===== src/rtl/dmem_arbiter.sv =====
// Round-robin arbiter sharing one data-memory port among NUM_REQ requesters.
// One transaction in flight at a time; each one takes MEM_LAT strobe cycles
// followed by a single-cycle ack, then a mandatory IDLE cycle.
module dmem_arbiter #(
  parameter int NUM_REQ = 2,
  parameter int AW      = 8,
  parameter int DW      = 16,
  parameter int MEM_LAT = 1
) (
  input  logic                  clk,
  input  logic                  reset,
  input  logic [NUM_REQ-1:0]    req,
  input  logic [NUM_REQ-1:0]    we,
  input  logic [NUM_REQ*AW-1:0] addr,
  input  logic [NUM_REQ*DW-1:0] wdata,
  output logic [NUM_REQ-1:0]    ack,
  output logic [NUM_REQ-1:0]    grant,
  output logic [DW-1:0]         rdata,
  output logic                  busy,
  output logic [AW-1:0]         mem_addr,
  output logic [DW-1:0]         mem_wdata,
  output logic                  mem_rd,
  output logic                  mem_wr,
  input  logic [DW-1:0]         mem_rdata
);

  localparam int LW = $clog2(NUM_REQ);
  localparam int CW = (MEM_LAT > 1) ? $clog2(MEM_LAT) : 1;
  localparam logic [CW-1:0] CNT_LOAD = CW'(MEM_LAT - 1);
  localparam logic [LW-1:0] LAST_RST = LW'(NUM_REQ - 1);

  typedef enum logic [1:0] {IDLE, ACCESS, RESP} state_t;

  state_t state, state_nxt;
  logic [NUM_REQ-1:0] grant_nxt, ack_nxt;
  logic [DW-1:0]      rdata_nxt, mem_wdata_nxt;
  logic [AW-1:0]      mem_addr_nxt;
  logic               mem_rd_nxt, mem_wr_nxt;
  logic [CW-1:0]      cnt, cnt_nxt;
  logic [LW-1:0]      last, last_nxt;

  logic               pick_valid;
  logic [LW-1:0]      pick, pidx;
  logic               sel_we;
  logic [AW-1:0]      sel_addr;
  logic [DW-1:0]      sel_wdata;

  assign busy = (state != IDLE);

  // Round-robin scan starting just after the previous winner; scanning the
  // offsets backwards lets the nearest asserted requester overwrite the rest.
  always_comb begin
    pick_valid = 1'b0;
    pick       = '0;
    pidx       = '0;
    for (int k = NUM_REQ; k >= 1; k--) begin
      pidx = LW'((int'(last) + k) % NUM_REQ);
      if (req[pidx]) begin
        pick_valid = 1'b1;
        pick       = pidx;
      end
    end
  end

  // Select the winning requester's command fields out of the flattened buses.
  always_comb begin
    sel_we    = 1'b0;
    sel_addr  = '0;
    sel_wdata = '0;
    for (int i = 0; i < NUM_REQ; i++) begin
      if (LW'(i) == pick) begin
        sel_we    = we[i];
        sel_addr  = addr[i*AW +: AW];
        sel_wdata = wdata[i*DW +: DW];
      end
    end
  end

  // Next-state and next-output logic; every register holds unless changed.
  always_comb begin
    state_nxt     = state;
    grant_nxt     = grant;
    ack_nxt       = ack;
    rdata_nxt     = rdata;
    mem_addr_nxt  = mem_addr;
    mem_wdata_nxt = mem_wdata;
    mem_rd_nxt    = mem_rd;
    mem_wr_nxt    = mem_wr;
    cnt_nxt       = cnt;
    last_nxt      = last;
    case (state)
      IDLE: begin
        ack_nxt   = '0;
        grant_nxt = '0;
        if (pick_valid) begin
          grant_nxt     = NUM_REQ'(1) << pick;
          last_nxt      = pick;
          mem_addr_nxt  = sel_addr;
          mem_wdata_nxt = sel_wdata;
          mem_wr_nxt    = sel_we;
          mem_rd_nxt    = ~sel_we;
          cnt_nxt       = CNT_LOAD;
          state_nxt     = ACCESS;
        end
      end
      ACCESS: begin
        if (cnt == '0) begin
          if (mem_rd) begin
            rdata_nxt = mem_rdata;
          end
          mem_rd_nxt = 1'b0;
          mem_wr_nxt = 1'b0;
          ack_nxt    = grant;
          state_nxt  = RESP;
        end else begin
          cnt_nxt = cnt - CW'(1);
        end
      end
      RESP: begin
        ack_nxt   = '0;
        grant_nxt = '0;
        state_nxt = IDLE;
      end
      default: begin
        state_nxt = IDLE;
      end
    endcase
  end

  // State register; reset abandons any transaction in flight without an ack.
  always_ff @(posedge clk or negedge reset) begin
    if (!reset) begin
      state     <= IDLE;
      grant     <= '0;
      ack       <= '0;
      rdata     <= '0;
      mem_addr  <= '0;
      mem_wdata <= '0;
      mem_rd    <= 1'b0;
      mem_wr    <= 1'b0;
      cnt       <= '0;
      last      <= LAST_RST;
    end else begin
      state     <= state_nxt;
      grant     <= grant_nxt;
      ack       <= ack_nxt;
      rdata     <= rdata_nxt;
      mem_addr  <= mem_addr_nxt;
      mem_wdata <= mem_wdata_nxt;
      mem_rd    <= mem_rd_nxt;
      mem_wr    <= mem_wr_nxt;
      cnt       <= cnt_nxt;
      last      <= last_nxt;
    end
  end

endmodule

===== config.mk =====
export PLATFORM = ihp-sg13g2
export DESIGN_NAME = dmem_arbiter
export DESIGN_NICKNAME = d
export VERILOG_FILES = /design/src/rtl/dmem_arbiter.sv
export SDC_FILE = /design/constraint.sdc
export NUM_CORES = 1
export LEC_CHECK = 0
export BUFFER_PORTS_ARGS = -buffer_cell sg13g2_buf_2
export CAP_MARGIN = 20
export CELL_PAD_IN_SITES_DETAIL_PLACEMENT = 1
export CELL_PAD_IN_SITES_GLOBAL_PLACEMENT = 1
export CORE_ASPECT_RATIO = 0.75
export CORE_MARGIN = 20
export CORE_UTILIZATION = 39
export DETAILED_ROUTE_END_ITERATION = 7
export GPL_ROUTABILITY_DRIVEN = 0
export PLACE_DENSITY_LB_ADDON = 0.1
export SYNTH_ARGS = -nofsm -noshare
export SYNTH_HDL_FRONTEND = slang
export SYNTH_SLANG_ARGS = --single-unit

===== constraint.sdc =====
create_clock -name clk -period 1.15 [get_ports clk]
set_input_delay 0.2875 -clock clk [delete_from_list [all_inputs] [get_ports clk]]
set_output_delay 0.2875 -clock clk [all_outputs]
set_load 0.03 [all_outputs]

==> reports/qor.yml, run 1 <==
critical_path:
  critical_path_data_required_time_ns: 1.27
  setup.worst_path.class: "reg2reg"
  worst_setup_path_end_kind: "register"
  timing.critical_path.arrival_ns: 1.09
  cp-start-kind: "register"
  path_max_fanout: 3
sta:
  report.final.setup_viol: 0
  timing.fmax_ghz: 1.022
  timing.slew.headroom: 0.9136
  fanout_violations: 0
  setup_ws_ns: 0.1711
  worst_hold_slack_ns: 0.2457
  setup_total_negative_slack_ns: 0
  tightest_pin_transition_ns: 0.2165
  hold_viol: 0
  rsz0062_at_grt: "false"
  timing.final.max_slew_violations: 0
  skew_ns: 0.007652
  final_min_period_over_clock_period: 0.8512
  period_needed_ns: 0.9789
cells_and_area:
  area_growth_syn_to_layout_pct: 31.64
  filler_cell_count: 606
  post_route_cells_drive_above_1_share: 0.4897
  finish.net_count: 357
  antennaDiodeCount: 0
placed_design:
  detailedPlace.worstSlack_ns: 0.06805
  detailed_place_hpwl_mm: 7.512
  io_buffers: 116
clock_network:
  clock_tree.buffer_depth: 2
  clockRootBuffer: "sg13g2_buf_4"
  cts.clk_slew.worst_paths_ns: 0.05
  clock-sinks: 49
  hold_buffers: 0
  clkLatencyLatePin_ns: 0.23
  post_cts.repair.setup_buffers: 0
  cts_tree: "done"
  cts_resized: 0
  cts-buffers-inserted: 9
  htree_num_levels: 3
pwr:
  worst_ir_drop_vdd_mv: 13.30
  power.density_cell_area_nw_per_um2: 1339
  power_uw: 7187
  power_leakage_uw: 0.2942
logic_synthesis:
  yosys_register_bits: 49
  ys_seq_area_frac: 0.5888
  post_synth_instance_area_um2: 4077
  post_synth_num_cell_types: 19
  ys.warnings.count: 1
  syn-num-nets: 215
  syn_avg_cell_area_um2: 28.12
  synthesis.instances: 145
detailed_routing:
  ant_nets: 0
  first_iter_violations: 54
  routed_vias: 1553
  drt_drc_violations_left: 0
  detail_route.wl_per_cell_um: 30.87
  post_drt_via_cell_ratio: 5.318
  firstDrtPassIters: 3
  routed_wl_mm: 9.015
grt:
  globalRoute.totalOverflow: 0
  groute.usage.overall: 0.06142
  grt_start_max_net_pins: 9
  first_global_vias: 1812
  grt_pass1_wl_mm: 13.26
  antenna_found_initial: 0
run:
  timing.max_cap.violations: 0
floorplanning:
  design.core.area_um2: 9780
  num_io_pins: 117
  taps: 0
  die_x_um: 158.1
  die_span_y_um: 128.5
  initial_cell_density_of_the_core: 0.4169
  std_cell_rows: 22
  die_area_um2: 20320
worst_hold_path:
  timing.hold.worst.class: "in2reg"
outcome:
  status: "finished, final reports clean"
## cells in the final DEF (no fill, tap or decap), drive strengths merged
| cell | n |
|---|---|
| nand2b | 2 |
| nor3 | 1 |
| a221oi | 1 |
| dfrbpq | 49 |
| and2 | 3 |
| o21ai | 4 |
| inv | 9 |
| buf | 147 |
| a22oi | 2 |
| nand2 | 3 |
| or2 | 2 |
| nor2b | 1 |
| nor2 | 1 |
| mux2 | 67 |
## layout make-up
cell class	count	area, um^2	area share
Timing Repair Buffer	138	1343	0.2502
Inverter	2	39.92	0.007437
Clock inverter	7	38.10	0.007099
Multi-Input combinational cell	87	1415	0.2637
Clock buffer	9	130.6	0.02434
Sequential cell	49	2400	0.4473
## kinds of logic after synthesis
kind of cell | Yosys count | share of synthesized area
AOI/OAI and AO/OA | 7 | 0.01778
muxes | 67 | 0.2982
buffers and inverters | 9 | 0.06409
DFF | 49 | 0.5888
and+or+nand+nor | 13 | 0.03115
## power breakdown
group / switching [uW] / internal (uW)
Sequential: 267 / 3450
Clock: 376 / 307
Combinational: 1430 / 1360
Total: 2080 / 5110
## routing by layer
metal	wire [um]	up-vias	share of wire	track usage
Metal3	4186	2	0.46	0.1005
Metal5	0	-	0	0
Metal1	-	850	-	-
Metal4	3	0	0.00033	0
Metal2	4825	701	0.54	0.1509
## worst max-delay path, stage by stage, from the launching register on
cell,delay [ns]
sg13g2_dfrbpq_1,0.19
sg13g2_or2_1,0.13
sg13g2_or2_1,0.22
sg13g2_buf_1,0.13
sg13g2_a221oi_1,0.09
sg13g2_nand2b_1,0.10
## final timing paths
| path | startpoint | cells past startpoint | end | slack, ns |
|---|---|---|---|---|
| max in group asynchronous | reset | 3 | mem_wdata[13]$_DFFE_PN0P_ | 0.56 |
| worst min-delay path | mem_rdata[5] | 2 | rdata[5]$_DFFE_PN0P_ | 0.25 |
| min in group asynchronous | reset | 1 | state[0]$_DFFE_PN0P_ | 0.28 |
| worst min register to register | mem_addr[6]$_DFFE_PN0P_ | 1 | mem_addr[6]$_DFFE_PN0P_ | 0.32 |
| worst max register to register | state[0]$_DFFE_PN0P_ | 5 | mem_rd$_DFFE_PN0P_ | 0.17 |
| worst max-delay path | state[0]$_DFFE_PN0P_ | 5 | mem_rd$_DFFE_PN0P_ | 0.17 |
## state kept, by name (all words and copies together), names as in the netlist
signal     flops
mem_wdata     16
grant          2
rdata         16
state          2
last           1
mem_rd         1
ack            2
mem_wr         1
mem_addr       8
## stage by stage
stage	cells	utilization	area, um^2
after global routing	292	0.5488	5367
after global placement	276	0.5315	5198
after CTS	292	0.5488	5367
after detailed placement	276	0.5315	5198
after floorplan	145	-	4077
final	292	0.5488	5367
## cells in the mapped netlist
cell             number  area share
sg13g2_a221oi_1       1      0.0036
sg13g2_nor2b_2        1      0.0031
sg13g2_buf_16         3       0.033
sg13g2_or2_1          2      0.0045
sg13g2_nand2_1        1      0.0018
sg13g2_inv_1          1      0.0013
sg13g2_nand2_2        2      0.0053
sg13g2_buf_8          3       0.017
sg13g2_nor2_1         1      0.0018
sg13g2_mux2_1        67        0.30
sg13g2_dfrbpq_1      49        0.59
sg13g2_o21ai_1        4      0.0089
sg13g2_nand2b_1       1      0.0022
sg13g2_buf_4          1      0.0036
sg13g2_and2_1         3      0.0067
sg13g2_nand2b_2       1      0.0036
sg13g2_a22oi_1        2      0.0053
sg13g2_nor3_1         1      0.0022
sg13g2_inv_16         1      0.0085
Power figures use the tool's default switching activity.
==> inputs of run 2 (changes only) <==
- CELL_PAD_IN_SITES_GLOBAL_PLACEMENT: 1 -> 2
- CORE_UTILIZATION: 39 -> 32
- SETUP_SLACK_MARGIN: unset -> 0.2
==> run 2 against run 1 <==
  * Total power grew 5.6%
  * Clock skew shrank 0.0033 ns
  * Combinational power is 14% higher
  * Cell area rose by 4.8%
  * Routed wire length grew 4.5%
  * Worst setup slack improved by 0.0099 ns
  * Sequential share of layout area fell by 2.0 points
  * Sequential power barely moved
  * Critical path type unchanged
==> reports/qor.yml, run 2 (synthesized netlist as in run 1, its figures left out) <==
outcome:
  status: "finished, final reports clean"
clock_network:
  clock-sinks: 49
  hold_buffers: 0
  htree_num_levels: 3
  cts_tree: "done"
  clkLatencyLatePin_ns: 0.23
  cts.clk_slew.worst_paths_ns: 0.05
  clockRootBuffer: "sg13g2_buf_4"
  clock_tree.buffer_depth: 2
  cts-buffers-inserted: 9
critical_path:
  critical-path-top-cell-by-count: "sg13g2_or2_2"
  critical_path_data_required_time_ns: 1.27
  slowest_stage: "sg13g2_or2_2"
  path_max_fanout: 7
  cp-start-kind: "register"
  cp_cell_sequence: "or2_2 -> or2_2 -> inv_16 -> buf_16 -> mux2_1"
  r2r-start: "state[0]$_DFFE_PN0P_"
  timing.critical_path.arrival_ns: 1.09
  reg2reg_depth: 5
  timing.reg2reg.setup_slack_ns: 0.18
  worst_setup_path_end_kind: "register"
  slowest_delay_ns: 0.22
  setup.worst_path.class: "reg2reg"
  worst_r2r_endpoint: "mem_wdata[1]$_DFFE_PN0P_"
sta:
  timing.fmax_ghz: 1.032
  report.final.setup_viol: 0
  setup_total_negative_slack_ns: 0
  timing.final.max_slew_violations: 0
  hold_viol: 0
  timing.slew.headroom: 0.9079
  final_min_period_over_clock_period: 0.8426
  fanout_violations: 0
  rsz0062_at_grt: "true"
  period_needed_ns: 0.9690
  tightest_pin_transition_ns: 0.2308
  skew_ns: 0.004384
detailed_routing:
  routed_wl_mm: 9.419
  ant_nets: 0
  detail_route.wl_per_cell_um: 30.98
  detailroute.wirelength.metal4_um: 13
  drt-metal2-wl_mm: 4.829
  first_iter_violations: 50
  routed_vias: 1594
  post_drt_via_cell_ratio: 5.243
  metal3RoutedLength_mm: 4.577
  firstDrtPassIters: 4
  drt_drc_violations_left: 0
floorplanning:
  die_span_y_um: 137.8
  taps: 0
  die_x_um: 170.3
  die_area_um2: 23460
  initial_cell_density_of_the_core: 0.3317
  std_cell_rows: 25
  design.core.area_um2: 12290
  num_io_pins: 117
grt:
  groute.usage.overall: 0.05371
  first_global_vias: 1902
  grt_pass1_wl_mm: 13.61
  globalRoute.totalOverflow: 0
  antenna_found_initial: 0
  grt_start_max_net_pins: 9
run:
  timing.max_cap.violations: 0
cells_and_area:
  fin_util: 0.4576
  post-route-cell-area_um2: 5625
  area_growth_syn_to_layout_pct: 37.96
  final_cell_mix: "sg13g2_buf_2, sg13g2_mux2_1, sg13g2_dfrbpq_1, sg13g2_buf_1, sg13g2_buf_4"
  fin_cells: 304
  most_frequent_standard_cell_in_the_layout_excluding_fill_and_tap_cells: "sg13g2_buf_2"
  finish.net_count: 369
  layout_top_registers: "mem_wdata (16), rdata (16), mem_addr (8)"
  post_route_cells_drive_above_1_share: 0.5000
  antennaDiodeCount: 0
worst_hold_path:
  whs_endpoint: "rdata[8]$_DFFE_PN0P_"
  number_of_instances_on_the_worst_hold_path: 2
  hold_path_startpoint: "mem_rdata[8]"
  timing.hold.worst.class: "in2reg"
pwr:
  power.density_cell_area_nw_per_um2: 1349
  worst_ir_drop_vdd_mv: 8.064
  power_leakage_uw: 0.4361
placed_design:
  detailed_place_hpwl_mm: 7.680
  dpl_cell_area_um2: 5176
  post-place-cells: 277
  io_buffers: 116
## run 2: how the worst max path moves through the flow
stage | start | endpoint | slack, ns | cells after the start
final | state[0]$_DFFE_PN0P_ | mem_wdata[1]$_DFFE_PN0P_ | 0.18 | 5
after global routing | state[0]$_DFFE_PN0P_ | busy | 0.14 | 2
after CTS | state[0]$_DFFE_PN0P_ | busy | 0.18 | 2
after detailed placement | req[0] | mem_addr[7]$_DFFE_PN0P_ | 0.03 | 6
after global placement | req[0] | mem_addr[7]$_DFFE_PN0P_ | 0.04 | 6
after floorplan | state[1]$_DFFE_PN0P_ | mem_addr[0]$_DFFE_PN0P_ | 0.18 | 6
## run 2: final cells by class
cell class	count	area (um^2)
Clock inverter	7	38.10
Fill cell	812	6668
Sequential cell	49	2404
Clock buffer	9	130.6
Timing Repair Buffer	150	1593
Multi-Input combinational cell	87	1419
Inverter	2	39.92
## run 2: repair_timing
item | 4_1_cts | 5_1_grt
endpoints found under the setup margin | 26 | 31
pin swaps | 1 | 0
gates resized for setup | 11 | 7
setup buffers | 8 | 3
## run 2: metrics by stage
step / hold WS [ns] / power, uW / setup WS (ns)
floorplan: 0.2783 / 5693 / 0.1751
global placement: 0.3012 / 6596 / 0.03985
detailed placement: 0.2913 / 6606 / 0.03035
CTS: 0.2282 / 7522 / 0.1767
global route: 0.2123 / 7936 / 0.1397
finish: 0.2425 / 7589 / 0.1810
## run 2: report_power, final
part | total (uW) | switching [uW] | internal, uW
clock | 702 | 395 | 307
combinational | 3170 | 1510 | 1660
sequential | 3720 | 269 | 3450
## run 2: routing by layer
layer | GRT usage | share of wire
Metal3 | 0.09439 | 0.49
Metal5 | 0 | 0
Metal4 | 0 | 0.0014
Metal2 | 0.1232 | 0.51
## run 2: critical path: cells and delay by family (launching register included)
family	cells	cell delay, ns
multiplexers	1	0.15
AND/OR/NAND/NOR	2	0.36
buffers and inverters	2	0.14
flip-flops	1	0.20
==> inputs of run 3 (changes only) <==
- clock period: 1.15 -> 0.9 ns (I/O delays scaled with it)
==> run 3 against run 2 <==
  * The run now ends with setup timing unresolved
  * Clock skew rose by 0.0024 ns
  * Die area did not move
  * Non-clock buffer count rose by 42
  * Worst setup slack got worse by 0.24 ns
  * Clock power rose by 28%
  * Critical endpoint is now busy
==> reports/qor.yml, run 3 (synthesized netlist as in run 1, its figures left out) <==
outcome:
  status: "finished, violations left"
  violations: "setup timing"
placed_design:
  detailedPlace.worstSlack_ns: -0.1062
  post-place-cells: 281
  detailed_place_hpwl_mm: 7.742
  io_buffers: 116
grt:
  first_global_vias: 1998
  grt_pass1_wl_mm: 15.11
  gr-max-usage-layer: "Metal2"
  groute.usage.overall: 0.05962
  globalRoute.totalOverflow: 0
  antenna_found_initial: 0
  metal2_usage: 0.1472
  grt_start_max_net_pins: 9
  grtUsagemetal3: 0.09663
  metal4_usage: 0
pwr:
  power_switching_share: 0.2658
  power_leakage_uw: 0.3863
  power_share_of_the_combinational_group: 0.498
  worst_ir_drop_vdd_mv: 18.84
  switchingPower_uw: 3199
  share_clk_of_total_power: 0.075
  cellInternalPower_uw: 8834
  power.density_cell_area_nw_per_um2: 1757
  seq_power_share: 0.427
cells_and_area:
  final_cell_mix: "sg13g2_buf_2, sg13g2_mux2_1, sg13g2_buf_8, sg13g2_buf_1, sg13g2_dfrbpq_2"
  layout_top_registers: "mem_wdata (16), rdata (16), mem_addr (8)"
  antennaDiodeCount: 0
  fin_util: 0.5572
  area_growth_syn_to_layout_pct: 68.00
  seqCellArea_um2: 2488
  multi_input_comb_area_um2: 1426
  finish.net_count: 411
  fin_cells: 346
  post_route_cells_drive_above_1_share: 0.5896
  most_frequent_standard_cell_in_the_layout_excluding_fill_and_tap_cells: "sg13g2_buf_2"
  filler_cell_count: 742
floorplanning:
  die_area_um2: 23460
  initial_cell_density_of_the_core: 0.3317
  taps: 0
  die_span_y_um: 137.8
  std_cell_rows: 25
  design.core.area_um2: 12290
  die_x_um: 170.3
  num_io_pins: 117
sta:
  tightest_pin_transition_ns: 0.1817
  timing.fmax_ghz: 1.046
  setup_ws_ns: -0.05565
  report.final.setup_viol: 44
  timing.slew.headroom: 0.9275
  final_min_period_over_clock_period: 1.062
  timing.final.max_slew_violations: 0
  fanout_violations: 0
  hold_viol: 0
  period_needed_ns: 0.9557
  rsz0062_at_grt: "true"
  skew_ns: 0.006770
clock_network:
  clock-sinks: 49
  cts.clk_slew.worst_paths_ns: 0.05
  htree_num_levels: 3
  clock_tree.buffer_depth: 2
  clockRootBuffer: "sg13g2_buf_4"
  clkLatencyLatePin_ns: 0.24
  hold_buffers: 0
  cts-buffers-inserted: 9
  cts_tree: "done"
detailed_routing:
  routed_wl_mm: 10.43
  ant_nets: 0
  post_drt_via_cell_ratio: 5.035
  routed_vias: 1742
  first_iter_violations: 62
  firstDrtPassIters: 4
  drt_drc_violations_left: 0
  detail_route.wl_per_cell_um: 30.14
critical_path:
  path_max_fanout: 2
  worst_setup_path_end_kind: "output pin"
  critical_path_data_required_time_ns: 0.67
  timing.critical_path.arrival_ns: 0.73
  timing.reg2reg.setup_slack_ns: -0.05
  setup.worst_path.class: "reg2out"
  cp-start-kind: "register"
worst_hold_path:
  timing.hold.worst.class: "in2reg"
run:
  timing.max_cap.violations: 0
## run 3: critical path: stages, from the launching register on
cell             delay [ns]
sg13g2_dfrbpq_2        0.20
sg13g2_or2_2           0.14
sg13g2_buf_2           0.08
sg13g2_buf_8           0.08
## run 3: cell type report
cell class	instances	area share
repair buffers	192	0.3981
flip-flops and latches	49	0.3632
multi-input cells	87	0.2082
clock buffers	9	0.01907
inverters	2	0.005828
clock inverters	7	0.005563
## run 3: per-stage QoR
stage | instance area (um^2) | hold WS [ns] | setup TNS (ns) | power (uW)
after floorplan | 4082 | 0.2783 | -1.366 | 7274
after global placement | 5307 | 0.3045 | -1.643 | 8535
after detailed placement | 5307 | 0.2980 | -2.390 | 8546
after CTS | 6594 | 0.1659 | -1.615 | 11720
after global routing | 6849 | 0.1550 | -3.392 | 12550
final | 6849 | 0.1819 | -1.524 | 12030
## run 3: repair_timing
action                                  4_1_cts  5_1_grt
endpoints found under the setup margin       94       93
resized for setup                           151       12
gates cloned                                  0        0
setup buffers                                25       24
pin swaps                                     1        4
## run 3: power groups by stage
stage	registers (uW)	logic, uW	clock network, uW
floorplan	5680	1590	0
global placement	4790	3740	0
detailed placement	4790	3760	0
CTS	5100	5680	939
global route	5240	6290	1020
finish	5140	5990	902
## run 3: metal layers
metal | routed length (um) | part of all wire | up-vias
Metal2 | 5869 | 0.56 | 777
Metal3 | 4519 | 0.43 | 7
Metal1 | - | - | 958
Metal4 | 39 | 0.0037 | 0
Metal5 | 0 | 0 | -
## run 3: path summary, 6_finish.rpt
path | endpoint | depth (start not counted) | from
max | busy | 3 | state[0]$_DFFE_PN0P_
min | rdata[4]$_DFFE_PN0P_ | 2 | mem_rdata[4]
max reg2reg | mem_addr[3]$_DFFE_PN0P_ | 5 | state[0]$_DFFE_PN0P_
min in group asynchronous | rdata[1]$_DFFE_PN0P_ | 1 | reset
min reg2reg | mem_wr$_DFFE_PN0P_ | 2 | mem_wr$_DFFE_PN0P_
max in group asynchronous | rdata[5]$_DFFE_PN0P_ | 2 | reset
